### config.mk
export PLATFORM = asap7
export DESIGN_NAME = advance_sequencer
export DESIGN_NICKNAME = d
export VERILOG_FILES = /design/src/rtl/advance_sequencer_pkg.sv /design/src/rtl/advance_sequencer_dwell_timer.sv /design/src/rtl/advance_sequencer.sv
export SDC_FILE = /design/constraint.sdc
export NUM_CORES = 1
export LEC_CHECK = 0
export BUFFER_PORTS_ARGS = -buffer_cell BUFx2_ASAP7_75t_R
export CAP_MARGIN = 40
export CORE_MARGIN = 1
export CORE_UTILIZATION = 51
export CORNER = BC
export CTS_CLUSTER_DIAMETER = 30
export CTS_CLUSTER_SIZE = 20
export DETAILED_ROUTE_END_ITERATION = 12
export PLACE_DENSITY = 0.8
export SYNTH_ARGS = -nofsm -noshare
export SYNTH_HDL_FRONTEND = slang
export SYNTH_SLANG_ARGS = --single-unit
export TNS_END_PERCENT = 10
### constraint.sdc
# times in ps, capacitances in fF
create_clock -name clock -period 204 [get_ports clock]
set_input_delay 10.2 -clock clock [delete_from_list [all_inputs] [get_ports clock]]
set_output_delay 10.2 -clock clock [all_outputs]
set_load 1 [all_outputs]
### src/rtl/advance_sequencer_pkg.sv
// Shared types and constants for the advance sequencer and its dwell timer.
package advance_sequencer_pkg;

  typedef enum logic [0:0] {
    IDLE  = 1'b0,
    DWELL = 1'b1
  } seq_state_e;

  localparam int unsigned MIN_DWELL = 1;

endpackage

### src/rtl/advance_sequencer_dwell_timer.sv
// Dwell down-counter: loads the step length, decrements while dwelling,
// and flags the last active cycle with a terminal-count compare.
module dwell_timer
  import advance_sequencer_pkg::*;
#(
  parameter int unsigned DWELL_W = 16
) (
  input  logic               clock,
  input  logic               reset,
  input  logic               load,
  input  logic [DWELL_W-1:0] load_value,
  input  logic               decrement,
  input  logic               clear,
  output logic [DWELL_W-1:0] count,
  output logic               terminal
);

  always_ff @(posedge clock) begin
    if (reset) begin
      count <= '0;
    end else if (clear) begin
      count <= '0;
    end else if (load) begin
      count <= load_value;
    end else if (decrement && (count != '0)) begin
      count <= count - DWELL_W'(1);
    end
  end

  // Count reaches MIN_DWELL on the final active cycle of a step.
  assign terminal = (count == DWELL_W'(MIN_DWELL));

endmodule

### src/rtl/advance_sequencer.sv
// Advance sequencer: steps an index on accepted advance pulses, holding each
// step active for a programmable dwell, with frame wrap and sticky overrun.
//
//   state | meaning
//   IDLE  | waiting for an advance with enable high
//   DWELL | step in progress, active/busy high until the timer terminates
module advance_sequencer
  import advance_sequencer_pkg::*;
#(
  parameter int unsigned STEPS   = 8,
  parameter int unsigned IDX_W   = 3,
  parameter int unsigned DWELL_W = 16
) (
  input  logic               clock,
  input  logic               reset,
  input  logic               advance,
  input  logic               enable,
  input  logic [DWELL_W-1:0] dwell,
  input  logic [IDX_W-1:0]   last_step,
  input  logic               clear_overrun,
  output logic [IDX_W-1:0]   index,
  output logic               active,
  output logic               step_done,
  output logic               frame_done,
  output logic               busy,
  output logic               overrun
);

  localparam logic [IDX_W-1:0] LAST_MAX = IDX_W'(STEPS - 1);

  seq_state_e         state_q, state_d;
  logic [IDX_W-1:0]   last_q, last_d;
  logic [IDX_W-1:0]   index_d;
  logic               step_done_d, frame_done_d, overrun_d;
  logic               tmr_load, tmr_dec, tmr_clear, tmr_terminal;
  logic [DWELL_W-1:0] tmr_count;
  logic [DWELL_W-1:0] dwell_eff;
  logic [IDX_W-1:0]   last_clamped;
  logic               wrap;

  assign dwell_eff    = (dwell == '0) ? DWELL_W'(MIN_DWELL) : dwell;
  assign last_clamped = (last_step > LAST_MAX) ? LAST_MAX : last_step;
  // >= rather than == so a stale index beyond the frame still wraps.
  assign wrap         = (index >= last_q);

  dwell_timer #(
    .DWELL_W(DWELL_W)
  ) u_dwell_timer (
    .clock      (clock),
    .reset      (reset),
    .load       (tmr_load),
    .load_value (dwell_eff),
    .decrement  (tmr_dec),
    .clear      (tmr_clear),
    .count      (tmr_count),
    .terminal   (tmr_terminal)
  );

  always_ff @(posedge clock) begin
    if (reset) begin
      state_q    <= IDLE;
      last_q     <= '0;
      index      <= '0;
      step_done  <= 1'b0;
      frame_done <= 1'b0;
      overrun    <= 1'b0;
    end else begin
      state_q    <= state_d;
      last_q     <= last_d;
      index      <= index_d;
      step_done  <= step_done_d;
      frame_done <= frame_done_d;
      overrun    <= overrun_d;
    end
  end

  always_comb begin
    state_d      = state_q;
    last_d       = last_q;
    index_d      = index;
    step_done_d  = 1'b0;
    frame_done_d = 1'b0;
    overrun_d    = overrun;
    tmr_load     = 1'b0;
    tmr_dec      = 1'b0;
    tmr_clear    = 1'b0;

    if (clear_overrun) begin
      overrun_d = 1'b0;
    end

    case (state_q)
      IDLE: begin
        if (advance && enable) begin
          state_d  = DWELL;
          tmr_load = 1'b1;
          last_d   = last_clamped;
        end
      end
      DWELL: begin
        // Set after clear so a coincident drop keeps the flag.
        if (advance) begin
          overrun_d = 1'b1;
        end
        if (!enable) begin
          state_d   = IDLE;
          tmr_clear = 1'b1;
        end else if (tmr_terminal) begin
          state_d      = IDLE;
          tmr_dec      = 1'b1;
          step_done_d  = 1'b1;
          frame_done_d = wrap;
          index_d      = wrap ? '0 : index + IDX_W'(1);
        end else begin
          tmr_dec = 1'b1;
        end
      end
      default: begin
        state_d   = IDLE;
        tmr_clear = 1'b1;
      end
    endcase
  end

  assign active = (state_q == DWELL);
  assign busy   = (state_q == DWELL);

endmodule
==> summary.json, run 1 <==
{
  "outcome": {
    "status": "complete, no violations"
  },
  "sta": {
    "worst_slew_margin_rel": 0.847,
    "slew_violations": 0,
    "setup_viol": 0,
    "final.setup_skew_ps": 3.34,
    "grt_setup_unrepaired": "no",
    "achievable-frequency_mhz": 5170,
    "hold_slack_ps": 3.25,
    "timing.final.ws_setup_ps": 10.5,
    "min_period_over_period": 0.949,
    "min_period_ps": 194,
    "hold_viol_final": 0,
    "timing_worst_slew_pin_value_ps": 49.1,
    "fin_setup_tns_ps": 0
  },
  "job": {
    "max_cap_violations": 0
  },
  "detailed_routing": {
    "vias_per_cell": 6.69,
    "route.antenna.remaining_nets": 0,
    "drtPass1Iterations": 4,
    "detail_route.wirelength_um": 498,
    "wl_per_cell_um": 1.63,
    "m2Wirelength_um": 180,
    "drc": 0,
    "initialDrtViolationCount": 36,
    "detailroute.wirelength.m4_um": 54,
    "dr_total_vias": 2040,
    "m3RoutedLength_um": 246
  },
  "hold_path": {
    "hold_path.class": "input pin to flip-flop"
  },
  "synth": {
    "ys.warnings.count": 1,
    "synth_top_cells_by_area": "DFFHQNx1_ASAP7_75t_R (32%), OA21x2_ASAP7_75t_R (8.2%), AND4x1_ASAP7_75t_R (6.9%), AOI211x1_ASAP7_75t_R (5.9%), INVx1_ASAP7_75t_R (4.5%)",
    "synth-async-reset-ratio": 0,
    "yosys_most_used_dff": "DFFHQNx1_ASAP7_75t_R",
    "mappedNetlistArea_um2": 23.6,
    "synth_nets": 211,
    "netlist.area_leader.share": 0.322,
    "synthDistinctLibCells": 34,
    "postSynthRegisterBits": 26,
    "yosysTopAreaCell": "DFFHQNx1_ASAP7_75t_R",
    "netlist_instances": 187,
    "share_of_the_yosys_chip_area_belonging_to_registers": 0.322,
    "synth_area_per_cell_um2": 0.126
  },
  "final_layout": {
    "most-common-layout-cells": "BUFx2_ASAP7_75t_R (55), DFFHQNx1_ASAP7_75t_R (26), INVx1_ASAP7_75t_R (24), BUFx3_ASAP7_75t_R (22), OA21x2_ASAP7_75t_R (19)",
    "flow.area_growth_from_synthesis_pct": 28.5,
    "post_route_cells_drive_above_1_share": 0.490,
    "antennaDiodeCount": 0,
    "fill_cells": 228,
    "nets": 282,
    "most_common_cell_after_layout_fill_and_taps_aside": "BUFx2_ASAP7_75t_R"
  },
  "cts": {
    "clock_latency_at_the_later_pin_of_the_worst_skew_pair_ps": 38,
    "cts.clk_slew.worst_paths_ps": 32,
    "cts_post_setup_buffers_inserted": 0,
    "cts_tree": "done",
    "cts-root-to-sink-buffers": 2,
    "cts.repair.resized": 0,
    "cts.sink_count": 26,
    "clock_tree.htree_level_count": 1,
    "cts-buffers-inserted": 3,
    "clk_root_buffer_cell": "BUFx2_ASAP7_75t_R"
  },
  "worst_setup_path": {
    "timing.critical_path.required_ps": 235,
    "worstSetupStartpointType": "flip-flop",
    "cp_common_cell": "OA21x2_ASAP7_75t_R",
    "highest_net_fanout_along_the_worst_path": 6,
    "slowest_delay_ps": 48,
    "timing.critical_path.to_type": "flip-flop",
    "cp_num_buf_inv": 0,
    "cell_chain_critical_path": "AND4x2 > AND4x1 > OA21x2 > AO22x1 > OA21x2",
    "cp_data_arrival_time_ps": 224,
    "timing.critical_path.max_delay_family": "simple AND/OR/NAND/NOR gates",
    "critical_path.slowest_cell": "DFFHQNx1_ASAP7_75t_R",
    "crit_path_class": "flip-flop to flip-flop"
  },
  "placed_design": {
    "io_buffer_count": 31,
    "preCtsSetupSlack_ps": 12.3,
    "gp_routability_congestion": 0.489,
    "dp.final_hpwl_um": 377
  },
  "die": {
    "fp.dieArea_um2": 77.4,
    "core_um2": 43.7,
    "io_pins": 32,
    "die-width_um": 8.80,
    "die_y_um": 8.80,
    "start_util": 0.539,
    "row_count": 24
  },
  "pwr": {
    "vdd_ir_drop_max_mv": 3.70,
    "leakage_uw": 0.0194,
    "power_density_nw_per_um2": 16100
  },
  "global_route": {
    "via_count_of_the_first_global_routing_pass": 1933,
    "overflow_after_grt": 0,
    "grt_max_degree": 23,
    "grt_first_pass_wirelength_um": 851,
    "grt_usage": 0.0848
  }
}
## worst register-to-register path, stage delays in order, from the launching register on
cell and delay, ps:
DFFHQNx1_ASAP7_75t_R 48, AND4x2_ASAP7_75t_R 32, AND4x1_ASAP7_75t_R 40, OA21x2_ASAP7_75t_R 30, AO22x1_ASAP7_75t_R 22, OA21x2_ASAP7_75t_R 15
## cell families (layout without fill, tap and decap cells)
kind of cell	after synthesis	count (layout)	share of synthesized area
xor+xnor	3	3	0.0204
compound gates	53	53	0.285
buf+inv	32	102	0.0761
simple gates	73	73	0.297
flops	26	26	0.322
## layout make-up
cell class	instances	area, um^2	area share
Sequential cell	26	7.58	0.250
Clock buffer	4	0.335	0.0111
Timing Repair Buffer	74	5.72	0.189
Multi-Input combinational cell	129	14.2	0.469
Tap cell	48	1.40	0.0462
Inverter	24	1.05	0.0347
## power breakdown
group	switching, uW	internal [uW]
clock network	59.0	32.0
logic	87.4	96.1
registers	6.84	207
## Yosys cell counts (all sizes together) (5+ instances only)
library cell / n
AND4: 17
OA21: 19
NOR2: 7
DFFHQN: 26
OR3: 8
INV: 24
AND3: 10
AND2: 10
AOI211: 8
OA211: 5
BUF: 8
NAND2: 6
OR2: 6
## final timing paths
| kind | start | endpoint | slack [ps] | depth (start not counted) |
|---|---|---|---|---|
| hold / removal | dwell[12] | u_dwell_timer.count[12] | 3 | 4 |
| hold reg to reg | u_dwell_timer.count[5] | u_dwell_timer.count[5] | 51 | 2 |
| setup reg to reg | u_dwell_timer.count[3] | u_dwell_timer.count[11] | 10 | 5 |
| setup / recovery | u_dwell_timer.count[3] | u_dwell_timer.count[11] | 10 | 5 |
## metal layers
metal	GRT usage	part of all wire	vias up
M6	0	0	0
M5	0.0269	0.036	0
M1	-	-	824
M2	0.180	0.36	1066
M4	0.0252	0.11	20
M3	0.177	0.49	130
M7	0	0	-
## flip-flops by register name, summed over array words and instances, names as in the netlist
| name | cells |
|---|---|
| active | 1 |
| frame_done | 1 |
| index | 3 |
| last_q | 3 |
| overrun | 1 |
| step_done | 1 |
| u_dwell_timer.count | 16 |
## metrics by stage
stage / power (uW) / cells / util / area, um^2
CTS: 488 / 304 / 0.690 / 30.2
global route: 501 / 305 / 0.692 / 30.3
global placement: 394 / 280 / 0.649 / 28.4
detailed placement: 394 / 280 / 0.649 / 28.4
floorplan: 352 / 187 / - / 23.6
finish: 488 / 305 / 0.692 / 30.3
## what timing repair did
item                                    CTS  global route
endpoints found under the setup margin    0             0
hold buffers                             20             1
endpoints found under the hold margin    18             1
No activity file was read; power rests on OpenSTA's default activity.
==> inputs of run 2 (changes only) <==
--- a/config.mk
+++ b/config.mk
@@ -13,8 +13,8 @@
 export CTS_CLUSTER_DIAMETER = 30
 export CTS_CLUSTER_SIZE = 20
 export DETAILED_ROUTE_END_ITERATION = 12
+export GPL_TIMING_DRIVEN = 0
 export PLACE_DENSITY = 0.8
 export SYNTH_ARGS = -nofsm -noshare
 export SYNTH_HDL_FRONTEND = slang
 export SYNTH_SLANG_ARGS = --single-unit
-export TNS_END_PERCENT = 10
==> run 2 against run 1 <==
Net effect:
- critical path depth up 1
- hold slack lost 1.6 ps
- critical endpoint unchanged
- clock power fell by 4.4%
- maximum frequency fell by 3.9%
- cell area increased by 0.63%
- critical path type unchanged
- sequential cell count stayed put
- sequential share of layout area rose by 0.084 points
- clock-buffer cell count shrank 1
- register-to-register slack worse by 8 ps
- setup slack worse by 7.9 ps
- cell count is 0.33% higher
- largest power group unchanged
==> summary.json, run 2 (synthesized netlist as in run 1, its figures left out) <==
{
  "detailed_routing": {
    "vias_per_cell": 6.71,
    "drtPass1Iterations": 4,
    "wl_per_cell_um": 1.66,
    "dr_total_vias": 2054,
    "route.antenna.remaining_nets": 0,
    "initialDrtViolationCount": 40,
    "detail_route.wirelength_um": 508,
    "drc": 0
  },
  "sta": {
    "setup_viol": 0,
    "timing_worst_slew_pin_value_ps": 44.8,
    "hold_viol_final": 0,
    "timing.final.ws_setup_ps": 2.56,
    "final.setup_skew_ps": 3.75,
    "fin_setup_tns_ps": 0,
    "min_period_over_period": 0.987,
    "min_period_ps": 201,
    "slew_violations": 0,
    "worst_slew_margin_rel": 0.860,
    "achievable-frequency_mhz": 4960
  },
  "placed_design": {
    "preCtsSetupSlack_ps": -4.86,
    "post_dp_cell_area_um2": 27.2,
    "dp.final_hpwl_um": 356,
    "io_buffer_count": 31,
    "gp_routability_congestion": 0.487
  },
  "hold_path": {
    "min_delay_worst_endpoint": "u_dwell_timer.count[12]",
    "hold_depth": 4,
    "hold_path.class": "input pin to flip-flop",
    "hold_start": "dwell[12]"
  },
  "worst_setup_path": {
    "cell_chain_critical_path": "AND4x1 > AND4x1 > BUFx6f > OA21x2 > AO22x1 > OA21x2",
    "crit_path_class": "flip-flop to flip-flop",
    "cp_data_arrival_time_ps": 233,
    "timing.critical_path.to_type": "flip-flop",
    "timing.critical_path.required_ps": 235,
    "timing.critical_path.max_delay_family": "compound AO/OA/AOI/OAI gates",
    "reg_to_reg_end": "u_dwell_timer.count[11]",
    "slowest_delay_ps": 53,
    "highest_net_fanout_along_the_worst_path": 8,
    "r2r-start": "u_dwell_timer.count[6]",
    "reg2reg_slack_ps": 3,
    "worst-r2r-cell-count": 6,
    "critical_path.slowest_cell": "DFFHQNx1_ASAP7_75t_R",
    "worstSetupStartpointType": "flip-flop",
    "cp_num_buf_inv": 1
  },
  "die": {
    "die-width_um": 8.80,
    "row_count": 24,
    "fp.dieArea_um2": 77.4,
    "core_um2": 43.7,
    "start_util": 0.539,
    "io_pins": 32,
    "die_y_um": 8.80
  },
  "final_layout": {
    "reg.largest.list": "u_dwell_timer.count (16), index (3), last_q (3)",
    "post_route_cells_drive_above_1_share": 0.519,
    "most-common-layout-cells": "BUFx2_ASAP7_75t_R (60), INVx1_ASAP7_75t_R (24), DFFHQNx1_ASAP7_75t_R (21), OA21x2_ASAP7_75t_R (19), BUFx3_ASAP7_75t_R (16)",
    "most_common_cell_after_layout_fill_and_taps_aside": "BUFx2_ASAP7_75t_R",
    "antennaDiodeCount": 0,
    "nets": 283,
    "core_occupancy_in_the_finished_layout": 0.696,
    "largest_register_ffs": 16,
    "final_area_um2": 30.5,
    "fill_cells": 221,
    "flow.area_growth_from_synthesis_pct": 29.3,
    "reg_with_most_ffs": "u_dwell_timer.count"
  },
  "cts": {
    "cts.sink_count": 26,
    "cts_tree": "done",
    "cts.clk_slew.worst_paths_ps": 35,
    "clock_latency_at_the_later_pin_of_the_worst_skew_pair_ps": 38,
    "clock_tree.htree_level_count": 1,
    "clk_root_buffer_cell": "BUFx2_ASAP7_75t_R",
    "cts-buffers-inserted": 3,
    "cts-root-to-sink-buffers": 2
  },
  "outcome": {
    "status": "complete, no violations"
  },
  "pwr": {
    "vdd_ir_drop_max_mv": 3.73,
    "leakage_uw": 0.0198,
    "power_density_nw_per_um2": 15900,
    "power.internal_uw": 327,
    "switching_share": 0.326,
    "comb_power_share": 0.371,
    "total_switching_power_uw": 158,
    "p_seq_frac": 0.449,
    "power.clock.fraction": 0.179
  },
  "global_route": {
    "overflow_after_grt": 0,
    "grt_max_degree": 16,
    "grt_usage": 0.0792,
    "via_count_of_the_first_global_routing_pass": 1802,
    "grt_first_pass_wirelength_um": 792
  },
  "job": {
    "max_cap_violations": 0
  }
}
[run 2: cell count changes in the layout (fill, tap and decap cells not counted), moves of 5 or more]
cell	change
DFFHQNx1_ASAP7_75t_R	-5
BUFx3_ASAP7_75t_R	-6
DFFHQNx2_ASAP7_75t_R	+5
BUFx2_ASAP7_75t_R	+5
[run 2: area by class of cell]
type | count | area (um^2) | share of cell area
Clock inverter | 1 | 0.0729 | 0.00239
Timing Repair Buffer | 67 | 5.10 | 0.168
Multi-Input combinational cell | 129 | 14.2 | 0.467
Inverter | 24 | 1.05 | 0.0345
Buffer | 8 | 0.744 | 0.0244
Clock buffer | 3 | 0.219 | 0.00718
Tap cell | 48 | 1.40 | 0.0460
Sequential cell | 26 | 7.65 | 0.251
[run 2: through the flow]
| step | std cells | hold slack [ps] | total power (uW) |
|---|---|---|---|
| CTS | 296 | 1.31 | 472 |
| global route | 306 | 1.83 | 496 |
| floorplan | 187 | 6.53 | 352 |
| detailed placement | 266 | 23.6 | 378 |
| finish | 306 | 1.67 | 485 |
| global placement | 266 | 24.0 | 377 |
[run 2: how the worst max path moves through the flow]
stage                           startpoint  slack (ps)                      end  cells past startpoint
floorplan           u_dwell_timer.count[0]           5   u_dwell_timer.count[6]                      7
global placement    u_dwell_timer.count[0]          -5   u_dwell_timer.count[6]                      7
detailed placement  u_dwell_timer.count[0]          -5   u_dwell_timer.count[6]                      7
CTS                 u_dwell_timer.count[8]         0.4   u_dwell_timer.count[6]                      7
global route        u_dwell_timer.count[3]        -0.1  u_dwell_timer.count[11]                      6
finish              u_dwell_timer.count[6]           3  u_dwell_timer.count[11]                      6
[run 2: power groups by stage]
stage | combinational (uW) | sequential (uW) | clock [uW]
6_report | 180 | 218 | 87.0
2_1_floorplan | 125 | 227 | 0
3_3_place_gp | 148 | 228 | 0
4_1_cts | 165 | 219 | 87.6
3_5_place_dp | 149 | 228 | 0
5_1_grt | 186 | 219 | 91.4
[run 2: metal layers]
metal	wire, um	GRT usage	vias to the layer above
M4	51	0.0220	16
M1	-	-	826
M5	15	0.0213	0
M7	0	0	-
M3	248	0.164	127
M2	192	0.174	1085
M6	0	0	0
[run 2: worst min-delay path, stage by stage]
cell and delay, ps:
BUFx2_ASAP7_75t_R 10, BUFx2_ASAP7_75t_R 14, OAI21x1_ASAP7_75t_R 9, AOI221x1_ASAP7_75t_R 9
[run 2: what timing repair did]
item / CTS / global route
endpoints found under the setup margin: 5 / 6
setup buffers: 5 / 9
resized for setup: 4 / 4
cloned: 0 / 1
pin swaps: 0 / 1
endpoints found under the hold margin: 19 / 0
hold buffers: 21 / 0
==> inputs of run 3 (changes only) <==
--- a/config.mk
+++ b/config.mk
@@ -5,10 +5,11 @@
 export SDC_FILE = /design/constraint.sdc
 export NUM_CORES = 1
 export LEC_CHECK = 0
+export ABC_AREA = 1
 export BUFFER_PORTS_ARGS = -buffer_cell BUFx2_ASAP7_75t_R
 export CAP_MARGIN = 40
 export CORE_MARGIN = 1
-export CORE_UTILIZATION = 51
+export CORE_UTILIZATION = 52
 export CORNER = BC
 export CTS_CLUSTER_DIAMETER = 30
 export CTS_CLUSTER_SIZE = 20
==> run 3 against run 2 <==
Net effect:
- critical path type unchanged
- largest power group is now combinational logic
- highest routed layer unchanged
- global-route usage grew 0.50 points
- via count grew 8.0%
- cell count grew 22%
- critical endpoint is now u_dwell_timer.count[9]
- sequential share of layout area shrank 4.0 points
==> summary.json, run 3 <==
{
  "detailed_routing": {
    "detailroute.wirelength.m4_um": 42,
    "detail_route.wirelength_um": 564,
    "m2Wirelength_um": 213,
    "m3RoutedLength_um": 287,
    "wl_per_cell_um": 1.51,
    "drc": 0,
    "initialDrtViolationCount": 15,
    "dr_total_vias": 2219,
    "route.antenna.remaining_nets": 0,
    "vias_per_cell": 5.93,
    "drtPass1Iterations": 3
  },
  "pwr": {
    "power.internal_uw": 360,
    "power_density_nw_per_um2": 16200,
    "vdd_ir_drop_max_mv": 3.62,
    "comb_power_share": 0.467,
    "total_switching_power_uw": 229,
    "p_seq_frac": 0.384,
    "total_power_uw": 588,
    "power.clock.fraction": 0.149,
    "leakage_uw": 0.0231,
    "switching_share": 0.389
  },
  "synth": {
    "postSynthRegisterBits": 26,
    "ys.warnings.count": 1,
    "synth_nets": 268,
    "share_of_the_yosys_chip_area_belonging_to_registers": 0.263,
    "yosys_most_used_dff": "DFFHQNx1_ASAP7_75t_R",
    "synth_top_cells_by_area": "DFFHQNx1_ASAP7_75t_R (26%), NAND2x1_ASAP7_75t_R (10%), NOR2x1_ASAP7_75t_R (10%), AOI21x1_ASAP7_75t_R (10%), OAI21x1_ASAP7_75t_R (6.5%)",
    "synth-async-reset-ratio": 0,
    "yosysTopAreaCell": "DFFHQNx1_ASAP7_75t_R",
    "synth_area_per_cell_um2": 0.118,
    "synthDistinctLibCells": 28,
    "mappedNetlistArea_um2": 28.8,
    "netlist.area_leader.share": 0.263,
    "netlist_instances": 244,
    "commonest_cells_in_the_netlist": "NAND2x1_ASAP7_75t_R (34), NOR2x1_ASAP7_75t_R (34), INVx1_ASAP7_75t_R (29)"
  },
  "cts": {
    "clk_root_buffer_cell": "BUFx2_ASAP7_75t_R",
    "clock_latency_at_the_later_pin_of_the_worst_skew_pair_ps": 39,
    "cts-buffers-inserted": 3,
    "cts.clk_slew.worst_paths_ps": 35,
    "cts.sink_count": 26,
    "cts_tree": "done",
    "cts-root-to-sink-buffers": 2,
    "clock_tree.htree_level_count": 1
  },
  "global_route": {
    "grt_usage": 0.0842,
    "grt_first_pass_wirelength_um": 956,
    "via_count_of_the_first_global_routing_pass": 2241,
    "overflow_after_grt": 0,
    "grt_max_degree": 16
  },
  "worst_setup_path": {
    "worstSetupStartpointType": "flip-flop",
    "crit_path_class": "flip-flop to flip-flop",
    "highest_net_fanout_along_the_worst_path": 10,
    "cp_num_buf_inv": 1,
    "timing.critical_path.max_delay_family": "simple AND/OR/NAND/NOR gates",
    "timing.critical_path.required_ps": 234,
    "cell_chain_critical_path": "NAND2x1 > NOR2x2 > NAND2x2 > OAI21x1 > NAND2x2 > BUFx6f > OAI21x1 > AOI21x1",
    "critical_path.slowest_cell": "DFFHQNx1_ASAP7_75t_R",
    "slowest_delay_ps": 51,
    "timing.critical_path.to_type": "flip-flop",
    "worst-r2r-cell-count": 8,
    "worstSetupPathDepth": 8,
    "cp_data_arrival_time_ps": 226
  },
  "sta": {
    "slew_violations": 0,
    "achievable-frequency_mhz": 5090,
    "final.setup_skew_ps": 3.67,
    "min_period_over_period": 0.962,
    "timing_worst_slew_pin_value_ps": 52.3,
    "hold_viol_final": 0,
    "worst_slew_margin_rel": 0.837,
    "setup_viol": 0,
    "min_period_ps": 196,
    "grt_setup_unrepaired": "no"
  },
  "job": {
    "max_cap_violations": 0
  },
  "final_layout": {
    "largest_register_ffs": 16,
    "most-common-layout-cells": "BUFx2_ASAP7_75t_R (69), NOR2x1_ASAP7_75t_R (34), NAND2x1_ASAP7_75t_R (33), INVx1_ASAP7_75t_R (29), AOI21x1_ASAP7_75t_R (25)",
    "reg.largest.list": "u_dwell_timer.count (16), index (3), last_q (3)",
    "flow.area_growth_from_synthesis_pct": 26.0,
    "nets": 345,
    "antennaDiodeCount": 0,
    "post_route_cells_drive_above_1_share": 0.434,
    "final_area_um2": 36.3,
    "fill_cells": 279,
    "reg_with_most_ffs": "u_dwell_timer.count",
    "most_common_cell_after_layout_fill_and_taps_aside": "BUFx2_ASAP7_75t_R"
  },
  "die": {
    "io_pins": 32,
    "fp.dieArea_um2": 89.2,
    "core_um2": 53.9,
    "row_count": 27,
    "die_y_um": 9.45,
    "die-width_um": 9.45,
    "start_util": 0.534
  },
  "placed_design": {
    "post_dp_cell_area_um2": 32.6,
    "io_buffer_count": 30,
    "dp.final_hpwl_um": 432,
    "gp_routability_congestion": 0.546
  },
  "outcome": {
    "status": "complete, no violations"
  },
  "hold_path": {
    "hold_path.class": "input pin to flip-flop",
    "hold_depth": 4
  }
}
-- run 3: stage by stage --
step / util / TNS [ps] / hold WS (ps) / instances / setup slack [ps]
2_1_floorplan: - / 0 / 14.1 / 244 / 3.28
3_3_place_gp: 0.604 / -84.4 / 26.3 / 328 / -13.4
3_5_place_dp: 0.604 / -103 / 26.7 / 328 / -15.4
4_1_cts: 0.661 / 0 / 1.45 / 368 / 0.0467
5_1_grt: 0.673 / 0 / 1.84 / 374 / 0.122
6_report: 0.673 / 0 / 2.55 / 374 / 7.67
-- run 3: what timing repair did --
| item | in CTS | in global routing |
|---|---|---|
| setup endpoints to repair | 13 | 7 |
| pin swaps | 1 | 3 |
| setup buffers | 6 | 6 |
| hold endpoints to repair | 23 | 0 |
| gates resized for setup | 3 | 4 |
| hold buffers | 30 | 0 |
-- run 3: logic make-up (layout without fill, tap and decap cells) --
group	count (synthesis)	after routing	share of synthesized area
AND/OR/NAND/NOR	108	108	0.363
AO/OA/AOI/OAI	60	60	0.244
buffers and inverters	40	116	0.0754
flip-flops	26	26	0.263
XOR/XNOR	9	9	0.0501
adder cells (fa/ha/maj)	1	1	0.00455
-- run 3: layer usage --
layer,up-vias,part of all wire,track usage
M1,928,-,-
M2,1157,0.38,0.183
M3,109,0.51,0.179
M4,25,0.074,0.0199
M5,0,0.037,0.0237
M6,0,0,0
M7,-,0,0
-- run 3: cell type report --
class	instances	area (um^2)	area share
Clock buffer	3	0.219	0.00602
Tap cell	54	1.57	0.0434
Sequential cell	26	7.67	0.211
Clock inverter	1	0.0729	0.00201
Timing Repair Buffer	72	5.48	0.151
Multi-Input combinational cell	178	19.1	0.527
Inverter	32	1.44	0.0397
Buffer	8	0.729	0.0201
-- run 3: path summary, 6_finish.rpt --
kind                             to                    from  slack (ps)
min reg2reg  u_dwell_timer.count[5]  u_dwell_timer.count[5]          48
min          u_dwell_timer.count[3]                dwell[3]           3
max reg2reg  u_dwell_timer.count[9]  u_dwell_timer.count[3]           8
max          u_dwell_timer.count[9]  u_dwell_timer.count[3]           8
-- run 3: power groups by stage --
stage	combinational, uW	clock [uW]	sequential, uW
finish	275	87.9	226
detailed placement	244	0	233
global route	286	94.4	227
floorplan	214	0	232
CTS	263	89.1	225
global placement	242	0	233
-- run 3: worst register-to-register path, stage delays in order (launching register included) --
cell	delay [ps]
DFFHQNx1_ASAP7_75t_R	51
NAND2x1_ASAP7_75t_R	19
NOR2x2_ASAP7_75t_R	21
NAND2x2_ASAP7_75t_R	18
OAI21x1_ASAP7_75t_R	16
NAND2x2_ASAP7_75t_R	18
BUFx6f_ASAP7_75t_R	20
OAI21x1_ASAP7_75t_R	12
AOI21x1_ASAP7_75t_R	11
